===== src/rtl/bram_row_reader_512b.sv =====
// Fetches one 512-bit row as sixteen 32-bit BRAM word reads and returns it over a level trig/done handshake.
// Each word is a full trig/done round trip; a stuck handshake phase aborts the row with o_err set.
module bram_row_reader_512b #(
    parameter int TIMEOUT_CYCLES = 255
) (
    input  logic         i_clk,
    input  logic         i_rstn,
    input  logic         i_trig,
    input  logic [8:0]   i_row_num,
    output logic         o_done,
    output logic         o_err,
    output logic [511:0] o_row_512b,
    output logic [12:0]  o_rd_from_bram_addr,
    output logic         o_rd_from_bram_trig,
    input  logic [31:0]  i_rd_from_bram_data,
    input  logic         i_rd_from_bram_done
);

    localparam logic [7:0] TMO_LIMIT = 8'(TIMEOUT_CYCLES);

    typedef enum logic [1:0] {
        IDLE,
        REQ,
        RELEASE,
        DONE
    } state_t;

    state_t      state;
    state_t      state_nxt;
    logic [8:0]  row;
    logic [3:0]  word;
    logic [7:0]  tmo_cnt;
    logic        accept;
    logic        capture;
    logic        advance;
    logic        timeout;
    logic        tmo_hit;

    assign tmo_hit = (tmo_cnt == TMO_LIMIT);

    // A completed handshake phase wins over a timeout landing on the same cycle.
    always_comb begin
        state_nxt = state;
        accept    = 1'b0;
        capture   = 1'b0;
        advance   = 1'b0;
        timeout   = 1'b0;
        case (state)
            IDLE: begin
                if (i_trig) begin
                    accept    = 1'b1;
                    state_nxt = REQ;
                end
            end
            REQ: begin
                if (i_rd_from_bram_done) begin
                    capture   = 1'b1;
                    state_nxt = RELEASE;
                end else if (tmo_hit) begin
                    timeout   = 1'b1;
                    state_nxt = DONE;
                end
            end
            RELEASE: begin
                if (!i_rd_from_bram_done) begin
                    if (word == 4'd15) begin
                        state_nxt = DONE;
                    end else begin
                        advance   = 1'b1;
                        state_nxt = REQ;
                    end
                end else if (tmo_hit) begin
                    timeout   = 1'b1;
                    state_nxt = DONE;
                end
            end
            DONE: begin
                if (!i_trig) begin
                    state_nxt = IDLE;
                end
            end
            default: state_nxt = IDLE;
        endcase
    end

    always_ff @(posedge i_clk or negedge i_rstn) begin
        if (!i_rstn) begin
            state <= IDLE;
        end else begin
            state <= state_nxt;
        end
    end

    always_ff @(posedge i_clk or negedge i_rstn) begin
        if (!i_rstn) begin
            row                 <= '0;
            word                <= '0;
            tmo_cnt             <= '0;
            o_done              <= 1'b0;
            o_err               <= 1'b0;
            o_row_512b          <= '0;
            o_rd_from_bram_addr <= '0;
            o_rd_from_bram_trig <= 1'b0;
        end else begin
            o_rd_from_bram_trig <= (state_nxt == REQ);
            o_done              <= (state_nxt == DONE);

            if (accept) begin
                row                 <= i_row_num;
                word                <= 4'd0;
                o_err               <= 1'b0;
                o_rd_from_bram_addr <= {i_row_num, 4'd0};
            end

            if (advance) begin
                word                <= word + 4'd1;
                o_rd_from_bram_addr <= {row, word + 4'd1};
            end

            if (timeout) begin
                o_err <= 1'b1;
            end

            // Word 0 lands in the top slice: {~word, 5'd0} is 480 for word 0, 0 for word 15.
            if (capture) begin
                o_row_512b[{~word, 5'd0} +: 32] <= i_rd_from_bram_data;
            end

            if (accept || capture || advance) begin
                tmo_cnt <= '0;
            end else if ((state == REQ || state == RELEASE) && !tmo_hit) begin
                tmo_cnt <= tmo_cnt + 8'd1;
            end
        end
    end

endmodule


===== config.mk =====
export PLATFORM = ihp-sg13g2
export DESIGN_NAME = bram_row_reader_512b
export DESIGN_NICKNAME = d
export VERILOG_FILES = /design/src/rtl/bram_row_reader_512b.sv
export SDC_FILE = /design/constraint.sdc
export NUM_CORES = 1
export LEC_CHECK = 0
export ABC_CLOCK_PERIOD_IN_PS = 1750
export BUFFER_PORTS_ARGS = -buffer_cell sg13g2_buf_2
export CAP_MARGIN = 15
export CELL_PAD_IN_SITES_DETAIL_PLACEMENT = 0
export CELL_PAD_IN_SITES_GLOBAL_PLACEMENT = 1
export CORE_ASPECT_RATIO = 1.75
export CORE_MARGIN = 20
export CORE_UTILIZATION = 44
export CTS_CLUSTER_DIAMETER = 100
export DETAILED_ROUTE_END_ITERATION = 16
export PLACE_DENSITY_LB_ADDON = 0.1
export SYNTH_ARGS = -nofsm -noshare
export SYNTH_HDL_FRONTEND = slang
export SYNTH_SLANG_ARGS = --single-unit

===== constraint.sdc =====
create_clock -name i_clk -period 1.75 [get_ports i_clk]
set_clock_uncertainty 0.2 [all_clocks]
set_input_delay 0.4375 -clock i_clk [delete_from_list [all_inputs] [get_ports i_clk]]
set_output_delay 0.4375 -clock i_clk [all_outputs]
set_load 0.02 [all_outputs]

# [Word level (Yosys, flattened, before mapping)]
# Cells that the tools add are included.
[word_totals] latchBits=0 wordCells=58 output_inout_bits=528 in_bits=45 mem_bits_ro=0 ramBits=0 mem_count=0 ff_bits=551
[classes] div_mod_pow=0 n_lt_le_gt_ge=0 n_reduce_logical=9 multipliers=0 n_addsub=3 eq_ne=7 shift=2 n_bitwise=1 muxes=27
[op_table] op="$bwmux W512" count=1
[op_table] op="$shift A32 B11 Y512 const A" count=1
[op_table] op="$shiftx A32 B11 Y512" count=1
[op_table] op="$mux W13" count=2
[op_table] op="$mux W8" count=2
[op_table] op="$mux W1" count=12
[op_table] op="$mux W2" count=6
[op_table] op="$neg A9 Y11" count=1
[op_table] op="$add A8 B1 Y8 const B" count=1
[op_table] op="$eq A8 B8 Y1 const B" count=1
[op_table] op="$mux W4" count=2
[op_table] op="$pmux W2 S4" count=1
[op_table] op="$eq A2 B2 Y1 const B" count=3
[op_table] op="$reduce_bool A2 Y1" count=3
[op_table] op="$add A4 B1 Y4 const B" count=1
[op_table] op="$eq A2 B1 Y1 const B" count=2
[op_table] op="$eq A4 B4 Y1 const B" count=1
[op_table] op="$not A4 Y4" count=1
[op_table] op="$logic_or A1 B1 Y1" count=3
[op_table] op="$logic_not A2 Y1" count=1
[op_table] op="$pmux W1 S2" count=1
[op_table] op="$logic_and A1 B1 Y1" count=1
[op_table] op="$logic_not A1 Y1" count=1

# [Depth between registers and ports, before layout]
# Gate-level depths: netlist of the first run.
[logic_depth] depth_word=6 depth_mapped=8 mapped_depth_nobuf=4

# [Least setup slack after synthesis of the first run]
# OpenSTA, ideal clock, no wires.
[synth_path] path_kind="input to register" from="input i_rd_from_bram_done" to="register o_row_512b[162]" setup_ns=0.122 arrival_time_ns=1.366 stages=7 required_ns=1.428 slack_ns=0.062 n_path_buf=3 path_cell_list="buf_4 -> nand3b_1 -> or2_1 -> buf_4 -> nor3_2 -> buf_8 -> mux2_1"
[synth_via] elab_chain_len=2
[synth_rtl] item="start: declaration" line="16" rtl="input logic i_rd_from_bram_done"
[synth_rtl] item="$mux W1" line="56" rtl="if (i_rd_from_bram_done) begin"
[synth_rtl] item="$mux W1" line="48" rtl="case (state)"
[synth_rtl] item="end signal: indexed assignment" line="126" rtl="o_row_512b[{~word, 5'd0} +: 32] <= i_rd_from_bram_data;"
[synth_rtl] item="end: declaration" line="12" rtl="output logic [511:0] o_row_512b,"
# Every way passes these cells.
# A chain may end at the register's enable or synchronous reset.

# [Worst setup path in the final report of the first run]
[layout_path] from="register state[1]" to="register o_row_512b[216]"
[layout_via] elab_chain_len=2
[layout_rtl] item="start: declaration" line="28" rtl="state_t state;"
[layout_rtl] item="start signal: assignment" line="90" rtl="state <= state_nxt;"
[layout_rtl] item="$eq A2 B1 Y1" line="48"
[layout_rtl] item="$mux W1" line="48"
# Every way passes these cells.

==> results of run 1 <==
area by class of cell:
cell class	instances	area (sq um)	area share (%)
inverter	17	92.5	0.180
timing repair buffer	901	9140	17.8
sequential	547	26800	52.2
multi-input combinational	915	10900	21.2
clock buffer	98	4450	8.65
cells in the final DEF (no fill, tap or decap), types with 2 or more instances in the layout:
master and instances:
a21o_1 2, nand4_1 6, dfrbpq_1 547, or2_1 3, nand2b_1 7, buf_4 42, buf_1 169, nand3_1 15
a221oi_1 3, nor3_2 5, buf_2 630, nand2_1 268, nor2b_1 4, nor4_1 2, and4_1 3, or4_1 6
xnor2_1 4, and2_1 2, mux2_1 324, buf_16 106, buf_8 52, nor2_1 14, inv_1 17, a21oi_1 8
nor3_1 8, o21ai_1 224, nor2_2 2
worst paths after layout:
| kind | startpoint | depth (start not counted) | slack (ns) | to |
|---|---|---|---|---|
| worst max-delay path | state[1]$_DFF_PN0_ | 7 | 0.12 | o_row_512b[216]$_DFFE_PN0P_ |
| min in group asynchronous | i_rstn | 2 | 0.29 | o_row_512b[190]$_DFFE_PN0P_ |
| worst min register to register | o_row_512b[368]$_DFFE_PN0P_ | 2 | 0.08 | o_row_512b[368]$_DFFE_PN0P_ |
| max in group asynchronous | i_rstn | 4 | 0.59 | o_row_512b[251]$_DFFE_PN0P_ |
| worst max register to register | state[1]$_DFF_PN0_ | 7 | 0.12 | o_row_512b[216]$_DFFE_PN0P_ |
| worst min-delay path | o_row_512b[368]$_DFFE_PN0P_ | 2 | 0.08 | o_row_512b[368]$_DFFE_PN0P_ |
registers in the layout, summed over array words and instances (netlist names):
name                 cells
o_done                   1
o_err                    1
o_rd_from_bram_addr     13
o_rd_from_bram_trig      1
o_row_512b             512
row                      9
state                    2
tmo_cnt                  8
per-layer routing:
metal / global-route usage (%) / vias to the layer above / part of all wire [%]
Metal1: - / 7707 / -
Metal4: 0.0625 / 0 / 1.1
Metal5: 0 / - / 0
Metal2: 26.3 / 7391 / 49
Metal3: 20.6 / 153 / 50
report_power, final:
part	internal, mW	switching [mW]	total (mW)
registers	19.9	0.952	20.8
logic	2.11	3.27	5.37
clock network	8.12	3.87	12.0
tightest hold or removal path, delay by kind of cell, from the launching register on:
kind,cells,cell delay [ns]
flops,1,0.17
compound gates,1,0.04
simple gates,1,0.04
stage by stage:
step,cell area [sq um],instances,setup TNS (ns),setup slack (ns),power [mW]
final,51400,2478,0,0.124,38.2
after global routing,51400,2478,0,0.0120,39.2
after CTS,51300,2477,0,0.0513,38.3
after detailed placement,46900,2379,-14.30,-0.186,26.3
after global placement,46900,2379,-10.21,-0.119,26.2
after floorplan,39100,1617,0,0.0616,23.3
cells by family (layout without fill, tap and decap cells):
logic type,Yosys count,in the layout,share of synthesized area (%)
buffers and inverters,155,1016,3.64
xor gates and xnor gates,4,4,0.148
and+or+nand+nor,350,350,7.10
muxes,324,324,15.0
AOI/OAI and AO/OA,237,237,5.56
DFF,547,547,68.5
what timing repair did:
action                                  CTS  global route
hold buffers                              0             0
endpoints found under the setup margin    0            27
setup buffers                             0             1
resized for setup                         0             2
==> impl_metrics.sql, run 1 <==
INSERT INTO impl_metrics (metric_group, metric, value, unit) VALUES
('routing', 'wl_metal4', '1140', 'microns'),
('worst_setup_path', 'critical-path-slowest-cell', 'nor4_1', ''),
('placement', 'gpl.final_weighted_congestion', '0.587', ''),
('clock_tree', 'clk_latency', '0.32', 'ns'),
('sta', 'finalCriticalPeriod', '1.63', 'ns'),
('logic_synthesis', 'synthesis.instances', '1617', ''),
('floorplan', 'floorplan.die_area', '0.115', 'sq mm'),
('worst_setup_path', 'largest_delay_contributor_family_on_the_critical_path', 'buffers and inverters', ''),
('power', 'vdd_drop_max', '9.98', 'mV'),
('routing', 'wl_per_cell', '42.8', 'microns'),
('clock_tree', 'clock_root_cell', 'buf_16', ''),
('routing', 'metal3_length', '52700', 'microns'),
('power', 'power.density', '744', 'mW/mm^2'),
('logic_synthesis', 'post-synth-top-area-cell', 'dfrbpq_1', ''),
('floorplan', 'die_h', '434', 'microns'),
('floorplan', 'tap_cells', '0', ''),
('logic_synthesis', 'synth.yosys.seq_area_share', '68.5', '%'),
('clock_tree', 'tritoncts_buffers', '86', ''),
('floorplan', 'ios', '573', ''),
('global_route', 'first_global_vias', '16400', ''),
('floorplan', 'core', '0.0876', 'sq mm'),
('global_route', 'grtUsageTotal', '11.7', '%'),
('logic_synthesis', 'synth_top_cell_area_share', '68.5', '%'),
('logic_synthesis', 'synth.avg_cell_area', '24.2', 'sq um'),
('clock_tree', 'cts_tree', 'done', ''),
('global_route', 'initial_antenna_violation_count', '1', ''),
('sta', 'final_max_slew_violation_count', '0', ''),
('sta', 'worst-slew-pin-transition', '0.397', 'ns'),
('floorplan', 'initial_utilization', '44.6', '%'),
('worst_setup_path', 'path_class', 'reg2reg', ''),
('clock_tree', 'cts_htree_levels', '4', ''),
('logic_synthesis', 'synthFlopType', 'dfrbpq_1', ''),
('routing', 'num_vias', '15300', ''),
('worst_setup_path', 'critical_path_arrival', '1.62', 'ns'),
('hold_path', 'min-delay-path-class', 'reg2reg', ''),
('sta', 'drv_fanout', '1', ''),
('logic_synthesis', 'synthesis.yosys.warnings', '1', ''),
('routing', 'routed_metal2_length', '52200', 'microns'),
('outcome', 'status', 'complete, but fails checks', ''),
('worst_setup_path', 'end_kind', 'flop', ''),
('worst_setup_path', 'path_buf_inv', '3', ''),
('logic_synthesis', 'most_repeated_cell_in_the_gate_level_netlist_after_synthesis', 'dfrbpq_1', ''),
('placement', 'port_buffers', '572', ''),
('global_route', 'grt_pass1_wl', '147000', 'microns'),
('worst_setup_path', 'timing.critical_path.cells', 'nand3b_1, buf_2, nor4_1, buf_4, buf_1, nand3_1, o21ai_1', ''),
('clock_tree', 'clock_sinks', '547', ''),
('logic_synthesis', 'netlist_area', '0.0391', 'sq mm'),
('power', 'pleak', '2710', 'nW'),
('clock_tree', 'cts.path.max_buffers', '3', ''),
('sta', 'setup-violations-final', '0', ''),
('sta', 'final.period_utilization', '92.9', '%'),
('final_layout', 'synthToLayoutAreaGrowth', '31.4', '%'),
('sta', 'max_slew_margin', '84.2', '%'),
('outcome', 'violations', 'fanout limit', ''),
('routing', 'drt_wl_total', '106000', 'microns'),
('worst_setup_path', 'cpPeakStageDelay', '0.23', 'ns'),
('logic_synthesis', 'synth_area_leaders', 'dfrbpq_1 69%, mux2_1 15%, o21ai_1 5.2%', ''),
('logic_synthesis', 'ys_seq_elements', '547', ''),
('routing', 'routed_via_density', '6.15', ''),
('final_layout', 'fill_cells', '4335', ''),
('routing', 'drt_first_iter_violations', '746', ''),
('global_route', 'grt_max_degree', '17', ''),
('worst_setup_path', 'setup.worst_path.start_class', 'flop', ''),
('final_layout', 'drive_gt1_share', '33.9', '%'),
('worst_setup_path', 'worst-path-max-fanout', '8', ''),
('placement', 'place_hpwl', '86000', 'microns'),
('routing', 'detail_route.first_pass.iterations', '4', ''),
('final_layout', 'fin_nets', '2513', ''),
('logic_synthesis', 'synth_top_cells_by_count', '547 x dfrbpq_1, 324 x mux2_1, 269 x nand2_1, 224 x o21ai_1, 74 x buf_1', ''),
('worst_setup_path', 'worst_ep_required_time', '1.74', 'ns'),
('floorplan', 'rows', '103', '');
Note: power is estimated with default switching activity, not from simulation.
==> run 2: changes to the inputs <==
Settings changed: CORE_ASPECT_RATIO 1.75 to default, CORE_MARGIN 20 to 24.
==> run 2 against run 1 <==
The run still ends with fanout limit unresolved. Critical path depth shrank 2. Critical path type unchanged. Sequential cell count is the same. Sequential power barely moved. Utilization is 0.63 points lower. Routed wire length down 1.4%. Clock power barely moved. Fmax rose by 2.3%. First-iteration DRC count shrank 4.4%. Non-clock buffer count fell by 5. Die area is 3.9% higher. Register-to-register slack improved by 0.04 ns. Final area fell by 0.81%. Critical endpoint is now o_row_512b[471]$_DFFE_PN0P_.
==> impl_metrics.sql, run 2 (same netlist as run 1, synthesis figures left out) <==
INSERT INTO impl_metrics (metric_group, metric, value, unit) VALUES
('outcome', 'status', 'complete, but fails checks', ''),
('outcome', 'violations', 'fanout limit', ''),
('placement', 'dp_slack', '-0.202', 'ns'),
('clock_tree', 'clk_latency', '0.33', 'ns'),
('worst_setup_path', 'worst-path-max-fanout', '8', ''),
('floorplan', 'die_w', '346', 'microns'),
('hold_path', 'min-delay-path-class', 'reg2reg', ''),
('sta', 'drv_fanout', '1', ''),
('final_layout', 'synthToLayoutAreaGrowth', '30.3', '%'),
('placement', 'postPlaceCellArea', '0.0465', 'sq mm'),
('clock_tree', 'path_clk_slew', '0.02', 'ns'),
('final_layout', 'fill_cells', '4340', ''),
('clock_tree', 'cts-hold-fix-buffers', '0', ''),
('global_route', 'grtUsageTotal', '11.0', '%'),
('final_layout', 'largest_register_ff_count', '512', ''),
('sta', 'worst-slew-pin-transition', '0.388', 'ns'),
('routing', 'num_vias', '15300', ''),
('sta', 'finalHoldViolCount', '0', ''),
('clock_tree', 'cts_post_setup_buffers_inserted', '0', ''),
('clock_tree', 'cts_htree_levels', '4', ''),
('floorplan', 'core', '0.0879', 'sq mm'),
('placement', 'gpl.final_weighted_congestion', '0.606', ''),
('sta', 'final_max_slew_violation_count', '0', ''),
('power', 'fin_total_pwr', '38.0', 'mW'),
('hold_path', 'timing.hold.worst_path_depth', '2', ''),
('routing', 'detail_route.first_pass.iterations', '4', ''),
('sta', 'rsz0062_at_grt', 'no', ''),
('job', 'drv_cap', '0', ''),
('final_layout', 'finish.instance_area', '0.0510', 'sq mm'),
('routing', 'drc_errors', '0', ''),
('routing', 'drt_first_iter_violations', '713', ''),
('global_route', 'grt_max_degree', '17', ''),
('final_layout', 'fin_nets', '2508', ''),
('floorplan', 'rows', '78', ''),
('floorplan', 'die_h', '346', 'microns'),
('worst_setup_path', 'end_kind', 'flop', ''),
('global_route', 'grt_pass1_wl', '146000', 'microns'),
('floorplan', 'ios', '573', ''),
('power', 'power.density', '746', 'mW/mm^2'),
('clock_tree', 'cts_repair_resizes', '0', ''),
('worst_setup_path', 'worst_ep_required_time', '1.73', 'ns'),
('power', 'pleak', '2750', 'nW'),
('clock_tree', 'clock_sinks', '547', ''),
('sta', 'fmax', '629', 'MHz'),
('worst_setup_path', 'setup.worst_path.start_class', 'flop', ''),
('routing', 'routed_via_density', '6.19', ''),
('final_layout', 'area.sequential', '0.0268', 'sq mm'),
('power', 'vdd_drop_max', '16.6', 'mV'),
('placement', 'port_buffers', '572', ''),
('sta', 'max_slew_margin', '84.5', '%'),
('worst_setup_path', 'path_class', 'reg2reg', ''),
('final_layout', 'most-common-layout-cells', '643 x buf_2, 547 x dfrbpq_1, 324 x mux2_1', ''),
('final_layout', 'layout.cells.most_common', 'buf_2', ''),
('placement', 'place_hpwl', '85000', 'microns'),
('routing', 'post_drt_antenna_nets', '0', ''),
('floorplan', 'initial_utilization', '44.5', '%'),
('global_route', 'first_global_vias', '16200', ''),
('clock_tree', 'cts_tree', 'done', ''),
('routing', 'wl_per_cell', '42.3', 'microns'),
('final_layout', 'antenna-diode-count', '0', ''),
('sta', 'finalCriticalPeriod', '1.59', 'ns'),
('floorplan', 'tap_cells', '0', ''),
('worst_setup_path', 'rr_worst_depth', '5', ''),
('final_layout', 'top_register', 'o_row_512b', ''),
('routing', 'drt_wl_total', '105000', 'microns'),
('final_layout', 'multi_input_area', '0.0109', 'sq mm'),
('clock_tree', 'cts.path.max_buffers', '3', ''),
('clock_tree', 'clock_root_cell', 'buf_16', ''),
('sta', 'worst_case_setup_margin_in_the_final_layout', '0.160', 'ns'),
('global_route', 'initial_antenna_violation_count', '0', ''),
('worst_setup_path', 'critical_path_arrival', '1.57', 'ns'),
('global_route', 'grt_overflow_total', '0', ''),
('final_layout', 'drive_gt1_share', '33.9', '%'),
('sta', 'final.period_utilization', '90.8', '%'),
('clock_tree', 'tritoncts_buffers', '86', ''),
('floorplan', 'floorplan.die_area', '0.120', 'sq mm'),
('final_layout', 'reg_top3', 'o_row_512b (512), o_rd_from_bram_addr (13), row (9)', ''),
('sta', 'setup-violations-final', '0', '');
-- run 2: path summary, 6_finish.rpt --
check / slack (ns) / to / from
hold / removal: 0.08 / o_row_512b[352]$_DFFE_PN0P_ / o_row_512b[352]$_DFFE_PN0P_
max in group asynchronous: 0.59 / o_row_512b[334]$_DFFE_PN0P_ / i_rstn
hold reg to reg: 0.08 / o_row_512b[352]$_DFFE_PN0P_ / o_row_512b[352]$_DFFE_PN0P_
setup reg to reg: 0.16 / o_row_512b[471]$_DFFE_PN0P_ / o_rd_from_bram_addr[1]$_DFFE_PN0P_
setup / recovery: 0.16 / o_row_512b[471]$_DFFE_PN0P_ / o_rd_from_bram_addr[1]$_DFFE_PN0P_
min in group asynchronous: 0.32 / o_row_512b[103]$_DFFE_PN0P_ / i_rstn
-- run 2: cell type report --
| class | instances | area share [%] |
|---|---|---|
| Clock buffer | 98 | 8.72 |
| Inverter | 17 | 0.182 |
| Timing Repair Buffer | 896 | 17.1 |
| Sequential cell | 547 | 52.6 |
| Multi-Input combinational cell | 915 | 21.4 |
-- run 2: through the flow --
step	TNS (ns)	cells	util, %	hold WS (ns)
3_5_place_dp	-9.27	2375	52.9	0.0749
3_3_place_gp	-4.67	2375	52.9	0.0713
4_1_cts	0	2473	58.0	0.0229
6_report	0	2473	58.0	0.0796
2_1_floorplan	0	1617	-	0.0883
5_1_grt	0	2473	58.0	0.0533
-- run 2: routing by layer --
layer / vias up / share of wire [%] / routed length [microns] / global-route usage (%)
Metal4: 0 / 1.6 / 1690 / 0.147
Metal2: 7449 / 54 / 56100 / 27.0
Metal5: - / 0 / 0 / 0
Metal3: 178 / 45 / 46900 / 17.9
Metal1: 7671 / - / - / -
-- run 2: where the power goes --
group | switching (mW) | internal [mW] | total [mW]
clock | 3.84 | 8.12 | 12.0
combinational | 3.19 | 2.12 | 5.31
sequential | 0.871 | 19.9 | 20.8
-- run 2: critical path, stage by stage, from the launching register on --
cell      delay [ns]
dfrbpq_1        0.23
nand3_1         0.13
and2_2          0.20
buf_1           0.22
nand2_1         0.30
o21ai_1         0.16
==> run 3: changes to the inputs <==
Settings changed: CORE_ASPECT_RATIO from default to 0.5, GPL_TIMING_DRIVEN from default to 0, PLACE_DENSITY from default to 0.89, PLACE_DENSITY_LB_ADDON 0.1 to default.
==> run 3 against run 2 <==
The flow still finishes with violations (fanout limit). Worst hold slack better by 0.0021 ns. Largest power group unchanged. Cell count up 2.3%. Sequential share of layout area down 0.37 points. Via count up 14%. Fmax down 7.1%. Critical path depth up 6. Global-route usage up 0.78 points. Utilization up 0.59 points. Clock power about the same. Clock-buffer cell count unchanged.
==> impl_metrics.sql, run 3 (same netlist as run 1, synthesis figures left out) <==
INSERT INTO impl_metrics (metric_group, metric, value, unit) VALUES
('routing', 'metal3_length', '39300', 'microns'),
('outcome', 'status', 'complete, but fails checks', ''),
('clock_tree', 'cts.path.max_buffers', '3', ''),
('clock_tree', 'clk_latency', '0.32', 'ns'),
('routing', 'wl_metal4', '9250', 'microns'),
('sta', 'setup-violations-final', '0', ''),
('final_layout', 'most-common-layout-cells', '655 x buf_2, 547 x dfrbpq_1, 324 x mux2_1', ''),
('floorplan', 'tap_cells', '0', ''),
('worst_setup_path', 'timing.critical_path.cells', 'buf_2, buf_2, nand2b_1, buf_2, or4_1, buf_4, buf_4, buf_1, buf_4, nand2_1, o21ai_1', ''),
('clock_tree', 'clock_root_cell', 'buf_16', ''),
('worst_setup_path', 'setup.worst_path.start_class', 'flop', ''),
('routing', 'detail_route.first_pass.iterations', '5', ''),
('power', 'internal-power', '30.2', 'mW'),
('sta', 'worst_case_setup_margin_in_the_final_layout', '0.0391', 'ns'),
('floorplan', 'core', '0.0876', 'sq mm'),
('clock_tree', 'path_clk_slew', '0.02', 'ns'),
('sta', 'final.period_utilization', '97.8', '%'),
('worst_setup_path', 'end_kind', 'flop', ''),
('floorplan', 'die_h', '259', 'microns'),
('job', 'drv_cap', '0', ''),
('final_layout', 'fill_cells', '4193', ''),
('final_layout', 'antenna-diode-count', '0', ''),
('sta', 'fmax', '584', 'MHz'),
('power', 'power.density', '748', 'mW/mm^2'),
('worst_setup_path', 'critical-path-slowest-cell', 'dfrbpq_1', ''),
('routing', 'routed_via_density', '6.87', ''),
('clock_tree', 'cts_htree_levels', '4', ''),
('final_layout', 'synthToLayoutAreaGrowth', '31.2', '%'),
('sta', 'fin_hold_ws', '0.0817', 'ns'),
('worst_setup_path', 'worst-path-max-fanout', '8', ''),
('sta', 'final_max_slew_violation_count', '0', ''),
('floorplan', 'floorplan.die_area', '0.122', 'sq mm'),
('worst_setup_path', 'largest_delay_contributor_family_on_the_critical_path', 'buffers and inverters', ''),
('floorplan', 'rows', '55', ''),
('clock_tree', 'cts_tree', 'done', ''),
('global_route', 'initial_antenna_violation_count', '0', ''),
('sta', 'finalCriticalPeriod', '1.71', 'ns'),
('sta', 'finalHoldViolCount', '0', ''),
('clock_tree', 'tritoncts_buffers', '86', ''),
('global_route', 'grt_overflow_total', '0', ''),
('final_layout', 'largest_register_ff_count', '512', ''),
('routing', 'drt_first_iter_violations', '1496', ''),
('power', 'seqPwrFrac', '53.7', '%'),
('placement', 'gpl.final_weighted_congestion', '0.503', ''),
('power', 'vdd_drop_max', '11.3', 'mV'),
('power', 'pleak', '2730', 'nW'),
('clock_tree', 'clock_sinks', '547', ''),
('routing', 'wl_per_cell', '46.0', 'microns'),
('sta', 'drv_fanout', '1', ''),
('final_layout', 'top_register', 'o_row_512b', ''),
('routing', 'drt_wl_total', '116000', 'microns'),
('floorplan', 'ios', '573', ''),
('sta', 'max_slew_margin', '87.3', '%'),
('placement', 'place_hpwl', '93000', 'microns'),
('routing', 'post_drt_antenna_nets', '0', ''),
('final_layout', 'fin_nets', '2566', ''),
('hold_path', 'min-delay-path-class', 'reg2reg', ''),
('power', 'fin_total_pwr', '38.4', 'mW'),
('global_route', 'grt_max_degree', '17', ''),
('worst_setup_path', 'path_buf_inv', '7', ''),
('placement', 'port_buffers', '566', ''),
('clock_tree', 'cts-hold-fix-buffers', '0', ''),
('routing', 'drc_errors', '0', ''),
('final_layout', 'finish.utilization', '58.6', '%'),
('global_route', 'grtUsageTotal', '11.8', '%'),
('floorplan', 'initial_utilization', '44.6', '%'),
('final_layout', 'drive_gt1_share', '34.5', '%'),
('worst_setup_path', 'cpPeakStageDelay', '0.18', 'ns'),
('routing', 'routed_metal2_length', '67900', 'microns'),
('power', 'switchingPower', '8.24', 'mW'),
('power', 'pwr-share-comb', '14.9', '%'),
('routing', 'num_vias', '17400', ''),
('outcome', 'violations', 'fanout limit', ''),
('worst_setup_path', 'path_class', 'reg2reg', ''),
('sta', 'worst-slew-pin-transition', '0.319', 'ns'),
('global_route', 'grt_pass1_wl', '158000', 'microns'),
('power', 'clockPowerShare', '31.5', '%'),
('final_layout', 'reg_top3', 'o_row_512b (512), o_rd_from_bram_addr (13), row (9)', ''),
('worst_setup_path', 'critical_path_arrival', '1.69', 'ns'),
('global_route', 'first_global_vias', '16800', ''),
('worst_setup_path', 'worst_ep_required_time', '1.73', 'ns'),
('floorplan', 'die_w', '470', 'microns'),
('sta', 'rsz0062_at_grt', 'yes', ''),
('final_layout', 'layout.cells.most_common', 'buf_2', ''),
('placement', 'dp_slack', '-0.674', 'ns'),
('power', 'switching_share', '21.5', '%');
run 3: changes by cell type in the layout (fill, tap and decap cells not counted), sizes merged:
cell / delta
buf: +58
run 3: what timing repair did:
| action | CTS | global route |
|---|---|---|
| setup endpoints to repair | 422 | 435 |
| setup buffers | 23 | 9 |
| pin swaps | 9 | 6 |
| hold endpoints to repair | 0 | 0 |
| gates resized for setup | 101 | 81 |
run 3: path summary, 6_finish.rpt:
path | slack [ns] | end | start | cells past startpoint
hold / removal | 0.08 | o_row_512b[361]$_DFFE_PN0P_ | o_row_512b[361]$_DFFE_PN0P_ | 2
max in group asynchronous | 0.08 | o_row_512b[446]$_DFFE_PN0P_ | i_rstn | 6
hold reg to reg | 0.08 | o_row_512b[361]$_DFFE_PN0P_ | o_row_512b[361]$_DFFE_PN0P_ | 2
min in group asynchronous | 0.51 | o_row_512b[95]$_DFFE_PN0P_ | i_rstn | 3
setup reg to reg | 0.04 | o_row_512b[292]$_DFFE_PN0P_ | o_rd_from_bram_addr[0]$_DFFE_PN0P_ | 11
setup / recovery | 0.04 | o_row_512b[292]$_DFFE_PN0P_ | o_rd_from_bram_addr[0]$_DFFE_PN0P_ | 11
run 3: power by group through the flow:
stage / Sequential (mW) / Combinational, mW / Clock [mW]
after CTS: 20.6 / 5.67 / 12.1
after floorplan: 21.7 / 1.66 / 0
after detailed placement: 20.7 / 5.60 / 0
after global placement: 21.0 / 5.33 / 0
final: 20.6 / 5.71 / 12.1
after global routing: 20.7 / 6.10 / 12.5
run 3: worst reg2reg max path, stage delays in order, from the launching register on:
cell      delay (ns)
dfrbpq_1        0.18
buf_2           0.09
buf_2           0.12
nand2b_1        0.11
buf_2           0.11
or4_1           0.09
buf_4           0.11
buf_4           0.13
buf_1           0.13
buf_4           0.16
nand2_1         0.10
o21ai_1         0.06
run 3: stage by stage:
| stage | TNS, ns | instance area, sq um | std cells |
|---|---|---|---|
| 5_1_grt | -0.111 | 51300 | 2531 |
| 3_3_place_gp | -3040.64 | 44200 | 2183 |
| 6_report | 0 | 51300 | 2531 |
| 3_5_place_dp | -236.30 | 45800 | 2403 |
| 2_1_floorplan | 0 | 39100 | 1617 |
| 4_1_cts | 0 | 50900 | 2522 |
run 3: routing by layer:
metal / part of all wire, % / up-vias / global-route usage (%)
Metal3: 34 / 771 / 14.4
Metal5: 0.088 / - / 0
Metal1: - / 7785 / -
Metal4: 7.9 / 12 / 1.25
Metal2: 58 / 8811 / 34.0
run 3: layout make-up:
cell class	instances	area (sq um)	share of cell area (%)
Inverter	17	94.3	0.184
Sequential cell	547	26800	52.2
Multi-Input combinational cell	915	11000	21.4
Buffer	136	1390	2.70
Clock buffer	98	4450	8.66
Timing Repair Buffer	818	7610	14.8
